===== src/rtl/cpu_pkg.sv =====
// Shared types for the pipeline sequencing controller.
//   hazard_state_e : controller states
//   pipe_ctrl_t    : the eight pipeline enable/flush/inhibit controls
//   CTRL_*         : control words for each pipeline situation
//   load_use()     : load-use hazard detection term
package cpu_pkg;

    typedef enum logic [2:0] {
        INIT       = 3'd0,
        RUN        = 3'd1,
        LOAD_STALL = 3'd2,
        BR_FLUSH   = 3'd3,
        MEM_WAIT   = 3'd4
    } hazard_state_e;

    typedef struct packed {
        logic pc_write;
        logic if_id_write;
        logic if_id_flush;
        logic id_ex_write;
        logic id_ex_flush;
        logic inhibit_control;
        logic ex_mem_write;
        logic mem_wb_bubble;
    } pipe_ctrl_t;

    // Held in reset/first cycle: nothing advances, decoder emits zero controls.
    localparam pipe_ctrl_t CTRL_INIT = '{pc_write: 1'b0, if_id_write: 1'b0, if_id_flush: 1'b0,
                                         id_ex_write: 1'b0, id_ex_flush: 1'b0, inhibit_control: 1'b1,
                                         ex_mem_write: 1'b0, mem_wb_bubble: 1'b1};
    // Normal flow: every stage advances.
    localparam pipe_ctrl_t CTRL_RUN = '{pc_write: 1'b1, if_id_write: 1'b1, if_id_flush: 1'b0,
                                        id_ex_write: 1'b1, id_ex_flush: 1'b0, inhibit_control: 1'b0,
                                        ex_mem_write: 1'b1, mem_wb_bubble: 1'b0};
    // Load-use: freeze PC and IF/ID, let a zero control word enter ID/EX.
    localparam pipe_ctrl_t CTRL_STALL = '{pc_write: 1'b0, if_id_write: 1'b0, if_id_flush: 1'b0,
                                          id_ex_write: 1'b1, id_ex_flush: 1'b0, inhibit_control: 1'b1,
                                          ex_mem_write: 1'b1, mem_wb_bubble: 1'b0};
    // Taken branch: fetch the target while squashing the wrong-path work.
    localparam pipe_ctrl_t CTRL_FLUSH = '{pc_write: 1'b1, if_id_write: 1'b1, if_id_flush: 1'b1,
                                          id_ex_write: 1'b1, id_ex_flush: 1'b1, inhibit_control: 1'b1,
                                          ex_mem_write: 1'b1, mem_wb_bubble: 1'b0};
    // Data memory busy: everything up to EX/MEM holds, WB sees a bubble.
    localparam pipe_ctrl_t CTRL_MWAIT = '{pc_write: 1'b0, if_id_write: 1'b0, if_id_flush: 1'b0,
                                          id_ex_write: 1'b0, id_ex_flush: 1'b0, inhibit_control: 1'b0,
                                          ex_mem_write: 1'b0, mem_wb_bubble: 1'b1};

    // A load in EX whose destination (not x0) is read by the instruction in ID.
    function automatic logic load_use(input logic       ex_mem_read,
                                      input logic [4:0] ex_rd,
                                      input logic [4:0] id_rs1,
                                      input logic [4:0] id_rs2,
                                      input logic       id_uses_rs2);
        return ex_mem_read && (ex_rd != 5'd0) &&
               ((ex_rd == id_rs1) || (id_uses_rs2 && (ex_rd == id_rs2)));
    endfunction

endpackage


===== src/rtl/sat_counter.sv =====
// Saturating up-counter: increments on each clock with inc_i=1, sticks at all-ones.
// Ports: clk_i, rst_ni (async active-low clear), inc_i, count_o[W-1:0].
module sat_counter #(
    parameter int W = 32
) (
    input  logic         clk_i,
    input  logic         rst_ni,
    input  logic         inc_i,
    output logic [W-1:0] count_o
);

    logic [W-1:0] count_q, count_d;

    // Next count: step by one unless already saturated.
    always_comb begin
        count_d = count_q;
        if (inc_i && (count_q != {W{1'b1}})) begin
            count_d = count_q + W'(1);
        end else begin
            count_d = count_q;
        end
    end

    // Count register.
    always_ff @(posedge clk_i or negedge rst_ni) begin
        if (!rst_ni) begin
            count_q <= '0;
        end else begin
            count_q <= count_d;
        end
    end

    assign count_o = count_q;

endmodule


===== src/rtl/hazard_ctrl.sv =====
// Pipeline sequencing controller for the 5-stage RISC-V core.
// Inputs : ID source registers, EX destination/load flag, EX branch resolution,
//          MEM-stage data-memory request/ready handshake.
// Outputs: pipeline register write/flush controls, decoder inhibit, sticky
//          memory-timeout flag, saturating stall-cycle and flush-event counters.
module hazard_ctrl
    import cpu_pkg::*;
#(
    parameter int FLUSH_CYCLES = 1,
    parameter int MEM_TIMEOUT  = 256,
    parameter int CNT_W        = 32
) (
    input  logic             clk_i,
    input  logic             rst_ni,
    input  logic [4:0]       id_rs1_i,
    input  logic [4:0]       id_rs2_i,
    input  logic             id_uses_rs2_i,
    input  logic [4:0]       ex_rd_i,
    input  logic             ex_mem_read_i,
    input  logic             branch_taken_i,
    input  logic             dmem_req_i,
    input  logic             dmem_ready_i,
    output logic             pc_write_o,
    output logic             if_id_write_o,
    output logic             if_id_flush_o,
    output logic             id_ex_write_o,
    output logic             id_ex_flush_o,
    output logic             inhibit_control_o,
    output logic             ex_mem_write_o,
    output logic             mem_wb_bubble_o,
    output logic             mem_timeout_o,
    output logic [CNT_W-1:0] stall_cycles_o,
    output logic [CNT_W-1:0] flush_events_o
);

    localparam int FC_W = (FLUSH_CYCLES > 1) ? $clog2(FLUSH_CYCLES) : 1;
    localparam int WT_W = (MEM_TIMEOUT > 0) ? $clog2(MEM_TIMEOUT + 1) : 1;
    localparam logic [FC_W-1:0] FC_RELOAD = FC_W'(FLUSH_CYCLES - 1);
    localparam logic [WT_W-1:0] WT_LIMIT  = WT_W'(MEM_TIMEOUT);

    hazard_state_e   state_q, state_d, eff_state_s;
    logic [FC_W-1:0] flush_cnt_q, flush_cnt_d;
    logic [WT_W-1:0] wait_cnt_q, wait_cnt_d;
    logic            timeout_q, timeout_d;
    pipe_ctrl_t      ctrl_s;
    logic            lu_s, mw_s, stall_inc_s, flush_inc_s;

    assign lu_s = load_use(ex_mem_read_i, ex_rd_i, id_rs1_i, id_rs2_i, id_uses_rs2_i);
    assign mw_s = dmem_req_i & ~dmem_ready_i;

    // When a memory wait ends, resume whatever it interrupted: an unfinished
    // branch flush (frozen countdown still nonzero) or normal running.
    always_comb begin
        if (state_q == MEM_WAIT) begin
            eff_state_s = (flush_cnt_q != '0) ? BR_FLUSH : RUN;
        end else begin
            eff_state_s = state_q;
        end
    end

    // Next state, flush countdown and pipeline controls; priority mw > branch > lu.
    always_comb begin
        state_d     = state_q;
        flush_cnt_d = flush_cnt_q;
        ctrl_s      = CTRL_RUN;
        flush_inc_s = 1'b0;
        if (state_q == INIT) begin
            ctrl_s  = CTRL_INIT;
            state_d = RUN;
        end else if (mw_s) begin
            // Countdown is left untouched so a flush in progress resumes later.
            ctrl_s  = CTRL_MWAIT;
            state_d = MEM_WAIT;
        end else if (branch_taken_i) begin
            ctrl_s      = CTRL_FLUSH;
            flush_inc_s = 1'b1;
            flush_cnt_d = FC_RELOAD;
            state_d     = (FLUSH_CYCLES > 1) ? BR_FLUSH : RUN;
        end else begin
            case (eff_state_s)
                BR_FLUSH: begin
                    ctrl_s = CTRL_FLUSH;
                    if (flush_cnt_q > FC_W'(1)) begin
                        flush_cnt_d = flush_cnt_q - FC_W'(1);
                        state_d     = BR_FLUSH;
                    end else begin
                        flush_cnt_d = '0;
                        state_d     = RUN;
                    end
                end
                RUN: begin
                    if (lu_s) begin
                        ctrl_s  = CTRL_STALL;
                        state_d = LOAD_STALL;
                    end else begin
                        ctrl_s  = CTRL_RUN;
                        state_d = RUN;
                    end
                end
                // LOAD_STALL: the bubble is already in EX, so a repeated lu is ignored.
                default: begin
                    ctrl_s  = CTRL_RUN;
                    state_d = RUN;
                end
            endcase
        end
    end

    // Memory-wait cycle counter and sticky timeout flag.
    always_comb begin
        wait_cnt_d = '0;
        timeout_d  = timeout_q;
        if ((state_q == MEM_WAIT) && mw_s) begin
            if (wait_cnt_q != WT_LIMIT) begin
                wait_cnt_d = wait_cnt_q + WT_W'(1);
            end else begin
                wait_cnt_d = wait_cnt_q;
            end
            if ((MEM_TIMEOUT != 0) && ((wait_cnt_q + WT_W'(1)) == WT_LIMIT)) begin
                timeout_d = 1'b1;
            end else begin
                timeout_d = timeout_q;
            end
        end else begin
            wait_cnt_d = '0;
        end
    end

    // Controller state registers.
    always_ff @(posedge clk_i or negedge rst_ni) begin
        if (!rst_ni) begin
            state_q     <= INIT;
            flush_cnt_q <= '0;
            wait_cnt_q  <= '0;
            timeout_q   <= 1'b0;
        end else begin
            state_q     <= state_d;
            flush_cnt_q <= flush_cnt_d;
            wait_cnt_q  <= wait_cnt_d;
            timeout_q   <= timeout_d;
        end
    end

    assign stall_inc_s = (state_q != INIT) & ~ctrl_s.pc_write;

    sat_counter #(.W(CNT_W)) u_stall_cnt (
        .clk_i   (clk_i),
        .rst_ni  (rst_ni),
        .inc_i   (stall_inc_s),
        .count_o (stall_cycles_o)
    );

    sat_counter #(.W(CNT_W)) u_flush_cnt (
        .clk_i   (clk_i),
        .rst_ni  (rst_ni),
        .inc_i   (flush_inc_s),
        .count_o (flush_events_o)
    );

    assign pc_write_o        = ctrl_s.pc_write;
    assign if_id_write_o     = ctrl_s.if_id_write;
    assign if_id_flush_o     = ctrl_s.if_id_flush;
    assign id_ex_write_o     = ctrl_s.id_ex_write;
    assign id_ex_flush_o     = ctrl_s.id_ex_flush;
    assign inhibit_control_o = ctrl_s.inhibit_control;
    assign ex_mem_write_o    = ctrl_s.ex_mem_write;
    assign mem_wb_bubble_o   = ctrl_s.mem_wb_bubble;
    assign mem_timeout_o     = timeout_q;

endmodule


===== config.mk =====
export PLATFORM = asap7
export DESIGN_NAME = hazard_ctrl
export DESIGN_NICKNAME = d
export VERILOG_FILES = /design/src/rtl/cpu_pkg.sv /design/src/rtl/sat_counter.sv /design/src/rtl/hazard_ctrl.sv
export SDC_FILE = /design/constraint.sdc
export NUM_CORES = 1
export LEC_CHECK = 0
export BUFFER_PORTS_ARGS = -buffer_cell BUFx2_ASAP7_75t_R
export CAP_MARGIN = 30
export CORE_MARGIN = 1
export CORE_UTILIZATION = 40
export CORNER = TC
export DETAILED_ROUTE_END_ITERATION = 10
export PLACE_DENSITY_LB_ADDON = 0.1
export REMOVE_ABC_BUFFERS = 1
export SLEW_MARGIN = 10
export SYNTH_ARGS = -nofsm -noshare
export SYNTH_HDL_FRONTEND = slang
export SYNTH_HIERARCHICAL = 1
export SYNTH_MINIMUM_KEEP_SIZE = 0
export SYNTH_SLANG_ARGS = --single-unit

===== constraint.sdc =====
# times in ps, capacitances in fF
create_clock -name clk_i -period 550 [get_ports clk_i]
set_input_delay 0 -clock clk_i [delete_from_list [all_inputs] [get_ports clk_i]]
set_output_delay 0 -clock clk_i [all_outputs]
set_load 0.5 [all_outputs]

# Word level (Yosys, flattened, before mapping)
# Cells that the tools add are included.
# word_totals
register_bits	78
in_bits	22
output_inout_bits	73
wordCells	57
# classes
addsub	3
n_eq_ne	10
n_mux	19
bitwise	6
reduce_logical	13
# op_table
op	n
adder 32 x 1 -> 32 bit (second input constant)	2
!= test 32 bit (second input constant)	2
two-way mux 8 bit	4
two-way mux 9 bit	2
one-hot mux 8 bit (2 select lines)	1
equality test 5 bit	2
adder 9 x 1 -> 9 bit (second input constant)	1
equality test 9 bit (second input constant)	1
two-way mux 3 bit	3
!= test 9 bit (second input constant)	1
two-way mux 2 bit	4
logical AND 1 bit	6
two-way mux 1 bit	5
nonzero test 5 bit	1
NOT 1 bit	4
equality test 3 x 1 -> 1 bit (second input constant)	1
equality test 3 x 2 -> 1 bit (second input constant)	1
equality test 3 bit (second input constant)	1
zero test 3 bit	1
AND reduction 3 bit	1
nonzero test 3 bit	1
bitwise AND 1 bit	2
!= test 2 x 1 -> 1 bit (second input constant)	1
AND reduction 2 bit	1
other kinds (2)	2

# Logic depth before layout (Yosys ltp)
# Gate-level depths: netlist of run 1.
# logic_depth
depth_word	12
mapped_depth	10

# By module
# Netlist of run 1, hierarchy kept.
# by_module_without_submodules
module	n_inst	cells_per_inst	area_per_inst_um2	seq_area_each_um2
sat_counter	2	177	25.661	12.131
hazard_ctrl	1	86	12.364	4.928

# Worst setup path before layout of run 1
# OpenSTA, ideal clock, no wires.
# synth_timing
path_type	reg2reg
startpoint	reg state_q[0]
endpoint	reg u_stall_cnt.count_q[26], in the netlist u_stall_cnt/count_o[26]
setup_time_ps	25.6
t_arrival_ps	357.2
required_ps	524.4
slack_ps	167.1
path_stages_with_launch	10
n_path_buf	1
synth_period_minus_slack_ps	382.9
cell_sequence	DFFASRHQNx1 XOR2x2 AND4x1 AO21x1 INVx1 OR3x1 BUFx3 OR4x1 OR4x1 AOI21x1
# synth_via
elab_chain_len	10
elab_cells_between_ends	13
# synth_lines
element	line	text
from (decl)	hazard_ctrl.sv:41	hazard_state_e state_q, state_d, eff_state_s;
from (signal assigned)	hazard_ctrl.sv:137	state_q <= state_d;
equality test 3 bit	hazard_ctrl.sv:54	if (state_q == MEM_WAIT) begin
two-way mux 3 bit	hazard_ctrl.sv:54	
equality test 3 x 1 -> 1 bit or equality test 3 x 2 -> 1 bit (tied branches)	hazard_ctrl.sv:80	case (eff_state_s)
one-hot mux 8 bit (2 select lines)	hazard_ctrl.sv:80	
two-way mux 8 bit	hazard_ctrl.sv:74	end else if (branch_taken_i) begin
two-way mux 8 bit	hazard_ctrl.sv:70	end else if (mw_s) begin
two-way mux 8 bit	hazard_ctrl.sv:67	if (state_q == INIT) begin
NOT 1 bit	hazard_ctrl.sv:144	assign stall_inc_s = (state_q != INIT) & ~ctrl_s.pc_write;
bitwise AND 1 bit *	hazard_ctrl.sv:144	
net stall_inc_s	hazard_ctrl.sv:46	logic lu_s, mw_s, stall_inc_s, flush_inc_s;
logical AND 1 bit *	sat_counter.sv:17	if (inc_i && (count_q != {W{1'b1}})) begin
to (signal assigned)	sat_counter.sv:29	count_q <= count_d;
to (decl)	sat_counter.sv:12	logic [W-1:0] count_q, count_d;
# The timed path passes the listed nets; every way through them passes the cells marked *.
# A chain may end at the register's enable or synchronous reset.

# Worst setup path after layout of run 1
# Same ends and word-level chain as after synthesis.

==> results of run 1 <==
## worst paths after layout
check,end
min,u_flush_cnt/count_o[7]
max reg2reg,u_stall_cnt/count_o[26]
min reg2reg,mem_timeout_o
min in group clk_i,u_flush_cnt/count_o[0]
max,u_stall_cnt/count_o[26]
max in group asynchronous,u_flush_cnt/count_o[11]
## area by class of cell
class | instances | area [um^2]
fillers | 860 | 77.99
multi-input cells | 270 | 29.93
flip-flops and latches | 77 | 29.19
repair buffers | 109 | 7.961
tie cells | 77 | 3.368
inverters | 75 | 3.281
well taps | 92 | 2.683
clock buffers | 15 | 1.866
## Yosys cell counts
cell                      n  area share
DFFASRHQNx1_ASAP7_75t_R  77        0.46
INVx1_ASAP7_75t_R        75       0.052
OR4x1_ASAP7_75t_R        49       0.079
XNOR2x2_ASAP7_75t_R      39       0.098
OR3x1_ASAP7_75t_R        32       0.044
NOR2x1_ASAP7_75t_R       22       0.030
OR5x1_ASAP7_75t_R        22       0.040
AOI21x1_ASAP7_75t_R      18       0.033
OR2x2_ASAP7_75t_R        12       0.016
AND3x1_ASAP7_75t_R       11       0.015
BUFx2_ASAP7_75t_R        11       0.013
AND2x2_ASAP7_75t_R       10       0.014
OA21x2_ASAP7_75t_R       10       0.016
AO21x1_ASAP7_75t_R        9       0.012
AND4x1_ASAP7_75t_R        6      0.0096
NAND2x1_ASAP7_75t_R       6      0.0082
AND5x1_ASAP7_75t_R        5      0.0092
AOI22x1_ASAP7_75t_R       4      0.0092
BUFx3_ASAP7_75t_R         4      0.0055
NOR3x1_ASAP7_75t_R        4       0.010
TIEHIx1_ASAP7_75t_R       3      0.0021
XNOR2x1_ASAP7_75t_R       3      0.0082
OA22x2_ASAP7_75t_R        2      0.0046
OAI21x1_ASAP7_75t_R       2      0.0037
XOR2x2_ASAP7_75t_R        2      0.0050
AND2x4_ASAP7_75t_R        1      0.0023
AO22x1_ASAP7_75t_R        1      0.0021
## through the flow
stage / std cells / worst slack, ps / utilization / hold slack (ps) / area (um^2)
6_report: 715 / 131.2 / 0.5009 / 14.06 / 78.28
5_1_grt: 715 / 115.2 / 0.5009 / 10.67 / 78.28
4_1_cts: 714 / 132.4 / 0.5005 / 1.258 / 78.21
3_5_place_dp: 686 / 141.1 / 0.4825 / 38.49 / 75.39
3_3_place_gp: 686 / 144.9 / 0.4825 / 36.77 / 75.39
2_1_floorplan: 499 / 164.2 / - / -21.16 / 65.77
## flip-flops by register name, summed over array words and instances, names as in the netlist
name and count:
u_stall_cnt/count_o 32, state_q 3, u_flush_cnt/count_o 32, mem_timeout_o 1, wait_cnt_q 9
## tightest hold or removal path: cells and delay by family
family,cells,cell delay [ps]
buffers and inverters,5,114
## timing repair
action	in CTS	in global routing
hold buffers	13	1
hold endpoints to repair	49	1
gates resized for setup	0	0
setup buffers	0	0
## logic make-up after synthesis
logic type | Yosys count | synth area share
and+or+nand+nor | 180 | 0.2777
AOI/OAI and AO/OA | 46 | 0.08082
DFF | 77 | 0.4583
other | 3 | 0.002060
xor gates and xnor gates | 44 | 0.1115
buffers and inverters | 90 | 0.06960
## per-layer routing
| layer | routed length, um | GRT usage |
|---|---|---|
| M7 | 0 | 0 |
| M5 | 39 | 0.02657 |
| M4 | 141 | 0.03406 |
| M2 | 551 | 0.1830 |
| M6 | 0 | 0 |
| M3 | 615 | 0.1449 |
## power groups by stage
| stage | Clock (uW) | Combinational, uW | Sequential [uW] |
|---|---|---|---|
| final | 115 | 104 | 189 |
| after global routing | 123 | 111 | 192 |
| after CTS | 117 | 105 | 189 |
| after detailed placement | 0 | 103 | 193 |
| after global placement | 0 | 103 | 193 |
| after floorplan | 0 | 64.0 | 187 |
==> out/summary.txt, run 1 <==
===============================================================================================
Status                                                                             complete, no violations
Internal Pwr Total                                                                     277.7 uW
Setup-violating endpoint count in the final report                                            0
Unrepaired setup endpoints after global routing                                           false
FF+latch count, synth                                                                        77
Register area share after synthesis                                                      0.4583
Worst reg-to-reg setup slack                                                             131 ps
Peak per-stage delay on the critical path                                                 77 ps
Pwr Total                                                                              407.6 uW
Chip Height                                                                            14.62 um
Share of power burned in registers                                                        0.464
Worst Setup Start Kind                                                                     flop
I/O pin cnt                                                                                  95
HP Class                                                                           input port to asynchronous set/reset pin
Data required time at the worst endpoint                                                 594 ps
Max H-tree Level                                                                              3
TritonCTS clock tree                                                                      built
Overall overflow remaining after global route                                                 0
First-iteration detailed-routing DRC count                                                  120
Total power per unit cell area                                                     5207 mW/mm^2
All-Layer GR Usage                                                                      0.07877
IO buf count                                                                                 94
Sum of net half-perimeters after detailed placement                                     1027 um
Top delay family on crit path                                                      simple AND/OR/NAND/NOR gates
Skew final                                                                             4.082 ps
Chip width                                                                             14.62 um
Final clock period utilization by the worst path                                         0.7614
Slew at the pin with the worst max-slew slack                                          191.0 ps
Sw Share                                                                                 0.3186
Number of clock buffers inserted by TritonCTS                                                 9
Routed Antenna Nets                                                                           0
Yosys synthesis warning count                                                                34
Row cnt                                                                                      46
Top library cells by usage in the layout, fill and taps aside                      BUFx2_ASAP7_75t_R (109), DFFASRHQNx1_ASAP7_75t_R (77), TIEHIx1_ASAP7_75t_R (77), INVx1_ASAP7_75t_R (75), OR4x1_ASAP7_75t_R (49)
Start-to-end type of the worst setup path                                          flop to flop
Layout Nets                                                                                 641
TritonCTS Sinks                                                                              77
CP Data Arrival Time                                                                     463 ps
GPL Wtd Cong                                                                             0.5699
Static leakage                                                                       0.05459 uW
Number of endpoints with negative hold slack in the final report                              0
Post-Route Setup TNS                                                                       0 ps
DRT Wirelength                                                                          1348 um
Worst vdd ir                                                                         0.001341 V
Synthesized area per cell                                                           0.1447 um^2
First element of the critical path                                                   state_q[0]
Relative slew slack                                                                      0.4031
Max FO, Critical Path                                                                        10
Buf+Inv Stages, Crit Path                                                                     3
Area growth syn-to-layout                                                                22.92%
Area of the die                                                                      213.7 um^2
Crit path time final                                                                   418.8 ps
Area of the core region                                                              156.3 um^2
1st-pass router iterations                                                                    4
Ratio of cells with drive above 1 in the final layout                                    0.3210
Vias in the first global route                                                             4362
MaxCap Viol Count                                                                             0
Kind of end point of the critical path                                                     flop
Most common cell after layout, fill and taps aside                                 BUFx2_ASAP7_75t_R
Avg WL per Cell                                                                        1.885 um
Cells on worst reg2reg path                                                                  10
Clock tree root driver cell                                                        BUFx4_ASAP7_75t_R
Gate count after technology mapping                                                         440
Ant. Diodes                                                                                   0
Effective utilization at floorplan                                                       0.4075
Pins over their slew limit                                                                    0
Post-route DRC                                                                                0
Number of unique standard cell types used by synthesis                                       27
Crit path cell chain                                                               AND3x1 -> OR3x1 -> BUFx2 -> INVx1 -> AO21x1 -> INVx1 -> OR3x1 -> OR4x1 -> OR4x1 -> AOI21x1
Worst-skew pair later-pin latency                                                         63 ps
Clock input transition at the sequential cells of the worst setup and hold paths          23 ps
Cell depth of the worst setup path                                                           10
Clock power frac                                                                          0.281
Switching pwr                                                                          129.9 uW
Max Root-Sink Buffers                                                                         2
Library cell contributing the largest single delay on the critical path            DFFASRHQNx1_ASAP7_75t_R
Via total after detailed routing                                                           4708
Global-route wire length before repair                                                  2152 um
Combinational Power Share                                                                 0.255
Post-Syn Area                                                                        63.69 um^2
Largest net degree at the start of global routing                                            40
Maximum frequency from static timing analysis                                         2.388 GHz
Avg Vias per Cell                                                                         6.585
Reg-to-reg startpoint                                                                state_q[0]
===============================================================================================
No activity file was read; power rests on OpenSTA's default activity.
==> inputs of run 2 (changes only) <==
Clock period 550 ps to 410 ps, I/O delays scaled along.
==> run 2 against run 1 <==
Against the previous run: die area is the same; design area rose by 1.6%; global-route usage increased by 0.31 points; first-iteration DRC count decreased by 23%; clock skew grew 0.53 ps; highest routed layer unchanged.
==> out/summary.txt, run 2 (same netlist as run 1, synthesis figures left out) <==
===============================================================================================
Status                                                                             complete, no violations
I/O pin cnt                                                                                  95
GPL Wtd Cong                                                                             0.5657
Maximum frequency from static timing analysis                                         2.511 GHz
All-Layer GR Usage                                                                      0.08185
Count of fill cells added during filler insertion                                           858
Library cell contributing the largest single delay on the critical path            DFFASRHQNx1_ASAP7_75t_R
Area of the die                                                                      213.7 um^2
Most common cell after layout, fill and taps aside                                 BUFx2_ASAP7_75t_R
Worst Setup Start Kind                                                                     flop
Ant. Diodes                                                                                   0
Clock input transition at the sequential cells of the worst setup and hold paths          24 ps
Total of cells resized after clock tree synthesis                                             0
Effective utilization at floorplan                                                       0.4075
Least setup slack across all paths after layout                                        11.77 ps
Overall overflow remaining after global route                                                 0
HP Class                                                                           input port to asynchronous set/reset pin
Post-route DRC                                                                                0
Total power per unit cell area                                                     6987 mW/mm^2
Peak per-stage delay on the critical path                                                 76 ps
Avg Vias per Cell                                                                         6.724
TritonCTS Sinks                                                                              77
Clock tree root driver cell                                                        BUFx4_ASAP7_75t_R
Number of clock buffers inserted by TritonCTS                                                 9
Row cnt                                                                                      46
Skew final                                                                             4.612 ps
Static leakage                                                                       0.05744 uW
Number of endpoints with negative hold slack in the final report                              0
Worst-skew pair later-pin latency                                                         64 ps
Avg WL per Cell                                                                        1.913 um
Top delay family on crit path                                                      simple AND/OR/NAND/NOR gates
Routed Antenna Nets                                                                           0
Max H-tree Level                                                                              3
Largest net degree at the start of global routing                                            43
Post-layout util                                                                         0.5091
M4 Resource Use GR                                                                      0.03108
Pins over their slew limit                                                                    0
Chip width                                                                             14.62 um
Area of the core region                                                              156.3 um^2
Worst vdd ir                                                                         0.001779 V
Post-placement setup slack                                                             26.89 ps
First-iteration detailed-routing DRC count                                                   93
CP Data Arrival Time                                                                     445 ps
Relative slew slack                                                                      0.3605
TritonCTS clock tree                                                                      built
Via total after detailed routing                                                           4895
M2 track demand over resource                                                            0.1981
Data required time at the worst endpoint                                                 457 ps
Vias in the first global route                                                             4599
Slew at the pin with the worst max-slew slack                                          204.6 ps
Chip Height                                                                            14.62 um
Most congested layer reported by global routing                                              M2
Post-Route Setup TNS                                                                       0 ps
Crit path cell chain                                                               AND3x1 -> OR3x1 -> BUFx2 -> INVx1 -> AO21x1 -> INVx1 -> OR2x2 -> OR2x2 -> OR5x1 -> XNOR2x2
Start-to-end type of the worst setup path                                          flop to flop
Max Root-Sink Buffers                                                                         2
Max FO, Critical Path                                                                        10
Buf+Inv Stages, Crit Path                                                                     3
Kind of end point of the critical path                                                     flop
Global-route wire length before repair                                                  2246 um
M3 Use GR                                                                                0.1474
Top library cells by usage in the layout, fill and taps aside                      BUFx2_ASAP7_75t_R (108), DFFASRHQNx1_ASAP7_75t_R (77), TIEHIx1_ASAP7_75t_R (77), INVx1_ASAP7_75t_R (75), OR4x1_ASAP7_75t_R (49)
Sum of net half-perimeters after detailed placement                                     1071 um
Layout Nets                                                                                 653
1st-pass router iterations                                                                    4
Final clock period utilization by the worst path                                         0.9713
DRT Wirelength                                                                          1393 um
IO buf count                                                                                 94
Area growth syn-to-layout                                                                24.91%
Crit path time final                                                                   398.2 ps
MaxCap Viol Count                                                                             0
Setup-violating endpoint count in the final report                                            0
Ratio of cells with drive above 1 in the final layout                                    0.3349
===============================================================================================
## run 2: cell types whose count changed in the layout (fill, tap and decap cells not counted)
cell | before | now
BUFx6f_ASAP7_75t_R | 0 | 3
BUFx3_ASAP7_75t_R | 1 | 11
BUFx2_ASAP7_75t_R | 109 | 108
BUFx8_ASAP7_75t_R | 5 | 2
BUFx10_ASAP7_75t_R | 0 | 2
INVx3_ASAP7_75t_R | 0 | 2
## run 2: cell type report
| class | instances | area (um^2) | area share |
|---|---|---|---|
| Tie cell | 77 | 3.368 | 0.04234 |
| Timing Repair Buffer | 121 | 9.200 | 0.1157 |
| Sequential cell | 77 | 29.19 | 0.3669 |
| Clock inverter | 2 | 0.1458 | 0.001833 |
| Tap cell | 92 | 2.683 | 0.03372 |
| Multi-Input combinational cell | 270 | 29.93 | 0.3763 |
| Inverter | 75 | 3.281 | 0.04124 |
| Clock buffer | 14 | 1.750 | 0.02199 |
## run 2: through the flow
stage,total power (uW),hold slack (ps),instances,area [um^2]
6_report,555.8,4.262,728,79.55
5_1_grt,579.1,6.653,728,79.55
4_1_cts,560.5,4.292,726,79.37
3_5_place_dp,402.9,37.58,697,76.53
3_3_place_gp,401.2,37.15,697,76.53
2_1_floorplan,337.3,-21.16,499,65.77
## run 2: power breakdown
part | switching, uW | leakage, uW | internal, uW
Sequential | 33.1 | 0.0133 | 213
Clock | 76.9 | 0.00239 | 80.3
Combinational | 71.0 | 0.0417 | 82.0
Total | 181 | 0.0574 | 375
## run 2: tightest hold or removal path, delay by kind of cell
family	cells	cell delay, ps
buffers and inverters	3	108
## run 2: repair_timing
item                                    CTS  global route
hold buffers                             13             0
endpoints found under the setup margin    0             1
setup buffers                             0             2
hold endpoints to repair                 61             0
## run 2: path summary, 6_finish.rpt
path | start | to | slack, ps | cells past startpoint
min | rst_ni | u_flush_cnt/count_o[10] | 4 | 3
max | state_q[0] | u_stall_cnt/count_o[29] | 12 | 10
max reg2reg | state_q[0] | u_stall_cnt/count_o[29] | 12 | 10
min in group clk_i | branch_taken_i | u_flush_cnt/count_o[0] | 14 | 5
max in group asynchronous | rst_ni | u_flush_cnt/count_o[15] | 299 | 4
min reg2reg | mem_timeout_o | mem_timeout_o | 56 | 1
## run 2: routing by layer
layer  share of wire  wire, um  vias to the layer above
M1                 -         -                     1822
M2              0.41       578                     2727
M3              0.45       625                      295
M4              0.10       145                       51
M5             0.032        44                        0
M6                 0         0                        0
M7                 0         0                        -
==> inputs of run 3 (changes only) <==
Settings changed: ABC_AREA from default to 1, CORE_MARGIN 1 to 3.
Clock period 410 ps to 320 ps, I/O delays scaled along.
==> run 3 against run 2 <==
Against the previous run: the flow now finishes with violations (negative setup slack); first-iteration DRC count decreased by 38%; total power up 43%; clock power rose by 27%; worst hold slack improved by 3.3 ps; critical path depth grew 1; utilization grew 0.15 points; sequential share of layout area fell by 10 points; synthesized cell count up 59%; setup slack got worse by 15 ps; global-route usage is 2.2 points lower; flip-flop and latch count unchanged.
==> out/summary.txt, run 3 <==
===============================================================================================
Status                                                                             complete, but fails checks
Failing checks                                                                     negative setup slack
Post-route DRC                                                                                0
Synth Flop Type                                                                    DFFASRHQNx1_ASAP7_75t_R
Overall overflow remaining after global route                                                 0
Worst-skew pair later-pin latency                                                         64 ps
Maximum frequency from static timing analysis                                         3.098 GHz
Top library cells by usage in the layout, fill and taps aside                      NAND2x1_ASAP7_75t_R (138), NOR2x1_ASAP7_75t_R (131), BUFx2_ASAP7_75t_R (110), INVx1_ASAP7_75t_R (93)
Worst vdd ir                                                                         0.002543 V
Clock tree root driver cell                                                        BUFx4_ASAP7_75t_R
First-iteration detailed-routing DRC count                                                   58
Cell type with the largest total area after synthesis                              DFFASRHQNx1_ASAP7_75t_R
Global-route wire length before repair                                                  3330 um
Minimum hold slack                                                                     7.538 ps
Register area share after synthesis                                                      0.3249
Area growth syn-to-layout                                                                23.96%
1st-pass router iterations                                                                    4
Skew final                                                                             4.951 ps
Area of the die                                                                      440.4 um^2
Clock power frac                                                                          0.250
Post-layout util                                                                         0.5106
I/O pin cnt                                                                                  95
FF+latch count, synth                                                                        77
Setup-violating endpoint count in the final report                                            2
Static leakage                                                                       0.08776 uW
Number of endpoints with negative hold slack in the final report                              0
Least setup slack across all paths after layout                                       -2.757 ps
Leading post-synthesis cells by cell area                                          DFFASRHQNx1_ASAP7_75t_R (32%), NAND2x1_ASAP7_75t_R (14%), NOR2x1_ASAP7_75t_R (13%)
Most common cell after layout, fill and taps aside                                 NAND2x1_ASAP7_75t_R
Library cell with the highest instance count after synthesis                       NAND2x1_ASAP7_75t_R
Start-to-end type of the worst setup path                                          flop to flop
Largest net degree at the start of global routing                                            30
Synthesized area per cell                                                           0.1281 um^2
Internal Pwr Total                                                                     484.4 uW
All-Layer GR Usage                                                                      0.05987
Combinational Power Share                                                                 0.396
Post-Syn Area                                                                        89.83 um^2
TritonCTS clock tree                                                                      built
GPL Wtd Cong                                                                             0.5766
Number of unique standard cell types used by synthesis                                       30
Share of Yosys cell area claimed by the top area cell type                               0.3249
Count of fill cells added during filler insertion                                          1206
Hold Crit Start                                                                      dmem_req_i
MaxCap Viol Count                                                                             0
IO buf count                                                                                 94
Max Root-Sink Buffers                                                                         2
Synth top cells by count                                                           NAND2x1_ASAP7_75t_R (140), NOR2x1_ASAP7_75t_R (132), INVx1_ASAP7_75t_R (94)
Post-placement setup slack                                                            -1.476 ps
Via total after detailed routing                                                           6312
Kind of end point of the critical path                                                     flop
Area of the core region                                                              218.1 um^2
Slew at the pin with the worst max-slew slack                                          140.5 ps
Worst Setup Start Kind                                                                     flop
Post-placement cell area                                                             106.8 um^2
Worst reg-to-reg setup slack                                                              -3 ps
Layout Nets                                                                                 970
Relative slew slack                                                                      0.5610
Switching pwr                                                                          311.2 uW
Pwr Total                                                                              795.7 uW
Sum of net half-perimeters after detailed placement                                     1819 um
Worst hold path stage count                                                                   5
Ant. Diodes                                                                                   0
Design Area, Final                                                                   111.3 um^2
Gate count after technology mapping                                                         701
Row cnt                                                                                      54
Chip Height                                                                            20.99 um
Max H-tree Level                                                                              3
CP Data Arrival Time                                                                     369 ps
Vias in the first global route                                                             6093
Share of power burned in registers                                                        0.354
DRT Wirelength                                                                          2176 um
Routed Antenna Nets                                                                           0
Effective utilization at floorplan                                                       0.4119
Max FO, Critical Path                                                                         5
Ratio of cells with drive above 1 in the final layout                                    0.3172
Crit path time final                                                                   322.8 ps
TritonCTS Sinks                                                                              77
Chip width                                                                             20.99 um
Sw Share                                                                                 0.3911
Asr flop ratio synth                                                                      1.000
Total power per unit cell area                                                     7146 mW/mm^2
HP Class                                                                           input port to flop
Data required time at the worst endpoint                                                 367 ps
Unrepaired setup endpoints after global routing                                            true
Yosys synthesis warning count                                                                34
Reg-to-reg critical path endpoint                                                  u_stall_cnt/count_o[0]
Reg-to-reg startpoint                                                                state_q[1]
Endpoint of the worst hold path                                                    mem_timeout_o
Avg WL per Cell                                                                        2.053 um
Clock input transition at the sequential cells of the worst setup and hold paths          23 ps
Cells on worst reg2reg path                                                                  11
Pins over their slew limit                                                                    0
Number of clock buffers inserted by TritonCTS                                                 9
Avg Vias per Cell                                                                         5.955
Final clock period utilization by the worst path                                          1.009
===============================================================================================
[run 3: cell count changes after synthesis, moves of 27 or more]
| cell | change |
|---|---|
| OR3x1_ASAP7_75t_R | -27 |
| XOR2x2_ASAP7_75t_R | +37 |
| XNOR2x2_ASAP7_75t_R | -32 |
| OAI21x1_ASAP7_75t_R | +30 |
| NOR2x1_ASAP7_75t_R | +110 |
| NAND2x1_ASAP7_75t_R | +134 |
| OR4x1_ASAP7_75t_R | -49 |
[run 3: stage by stage]
step / TNS, ps / std cells
2_1_floorplan: -1518 / 762
3_3_place_gp: 0 / 1016
3_5_place_dp: -1.546 / 1016
4_1_cts: -1.645 / 1048
5_1_grt: -280.8 / 1060
6_report: -4.414 / 1060
[run 3: timing repair]
item | in CTS | in global routing
hold buffers | 15 | 0
setup endpoints to repair | 6 | 22
setup buffers | 2 | 11
pin swaps | 0 | 9
gates cloned | 0 | 1
endpoints found under the hold margin | 42 | 0
resized for setup | 1 | 6
[run 3: layout make-up]
| cell class | instances | area [um^2] | area share |
|---|---|---|---|
| Clock inverter | 2 | 0.1750 | 0.001571 |
| Clock buffer | 13 | 1.648 | 0.01480 |
| Tie cell | 77 | 3.368 | 0.03025 |
| Multi-Input combinational cell | 507 | 54.95 | 0.4935 |
| Tap cell | 108 | 3.149 | 0.02828 |
| Timing Repair Buffer | 175 | 14.32 | 0.1286 |
| Sequential cell | 77 | 29.19 | 0.2621 |
| Inverter | 101 | 4.549 | 0.04085 |
[run 3: worst max-delay path by stage]
stage / startpoint / to / slack [ps]
6_report: state_q[1] / u_stall_cnt/count_o[0] / -3
2_1_floorplan: state_q[1] / u_flush_cnt/count_o[13] / -73
3_5_place_dp: state_q[2] / u_stall_cnt/count_o[13] / -1
4_1_cts: state_q[1] / u_stall_cnt/count_o[26] / -2
3_3_place_gp: state_q[2] / u_stall_cnt/count_o[13] / 5
5_1_grt: state_q[1] / u_stall_cnt/count_o[0] / -18
[run 3: cells by family after synthesis]
family / after synthesis / synth area share
buffers and inverters: 114 / 0.06395
flip-flops: 77 / 0.3249
AND/OR/NAND/NOR: 387 / 0.4287
XOR/XNOR: 52 / 0.09382
other: 3 / 0.001461
AO/OA/AOI/OAI: 68 / 0.08716
[run 3: power groups by stage]
stage / combinational [uW] / clock (uW) / sequential, uW
floorplan: 192 / 0 / 293
global placement: 298 / 0 / 290
detailed placement: 300 / 0 / 291
CTS: 305 / 204 / 285
global route: 336 / 212 / 284
finish: 315 / 199 / 282
[run 3: routing by layer]
| metal | up-vias | wire (um) | track usage |
|---|---|---|---|
| M6 | 0 | 0 | 0 |
| M3 | 248 | 978 | 0.1126 |
| M1 | 2537 | - | - |
| M5 | 0 | 33 | 0.008258 |
| M4 | 43 | 261 | 0.03566 |
| M7 | - | 0 | 0 |
| M2 | 3484 | 903 | 0.1359 |
[run 3: worst max-delay path, stage by stage, from the launching register on]
cell                     delay, ps
DFFASRHQNx1_ASAP7_75t_R         72
NAND2x1_ASAP7_75t_R             13
INVx1_ASAP7_75t_R               13
OAI21x1_ASAP7_75t_R             15
AOI211x1_ASAP7_75t_R            20
OAI21x1_ASAP7_75t_R             18
OAI21x1_ASAP7_75t_R             25
BUFx6f_ASAP7_75t_R              25
BUFx12f_ASAP7_75t_R             18
OAI21x1_ASAP7_75t_R             21
BUFx6f_ASAP7_75t_R              28
XOR2x2_ASAP7_75t_R              33
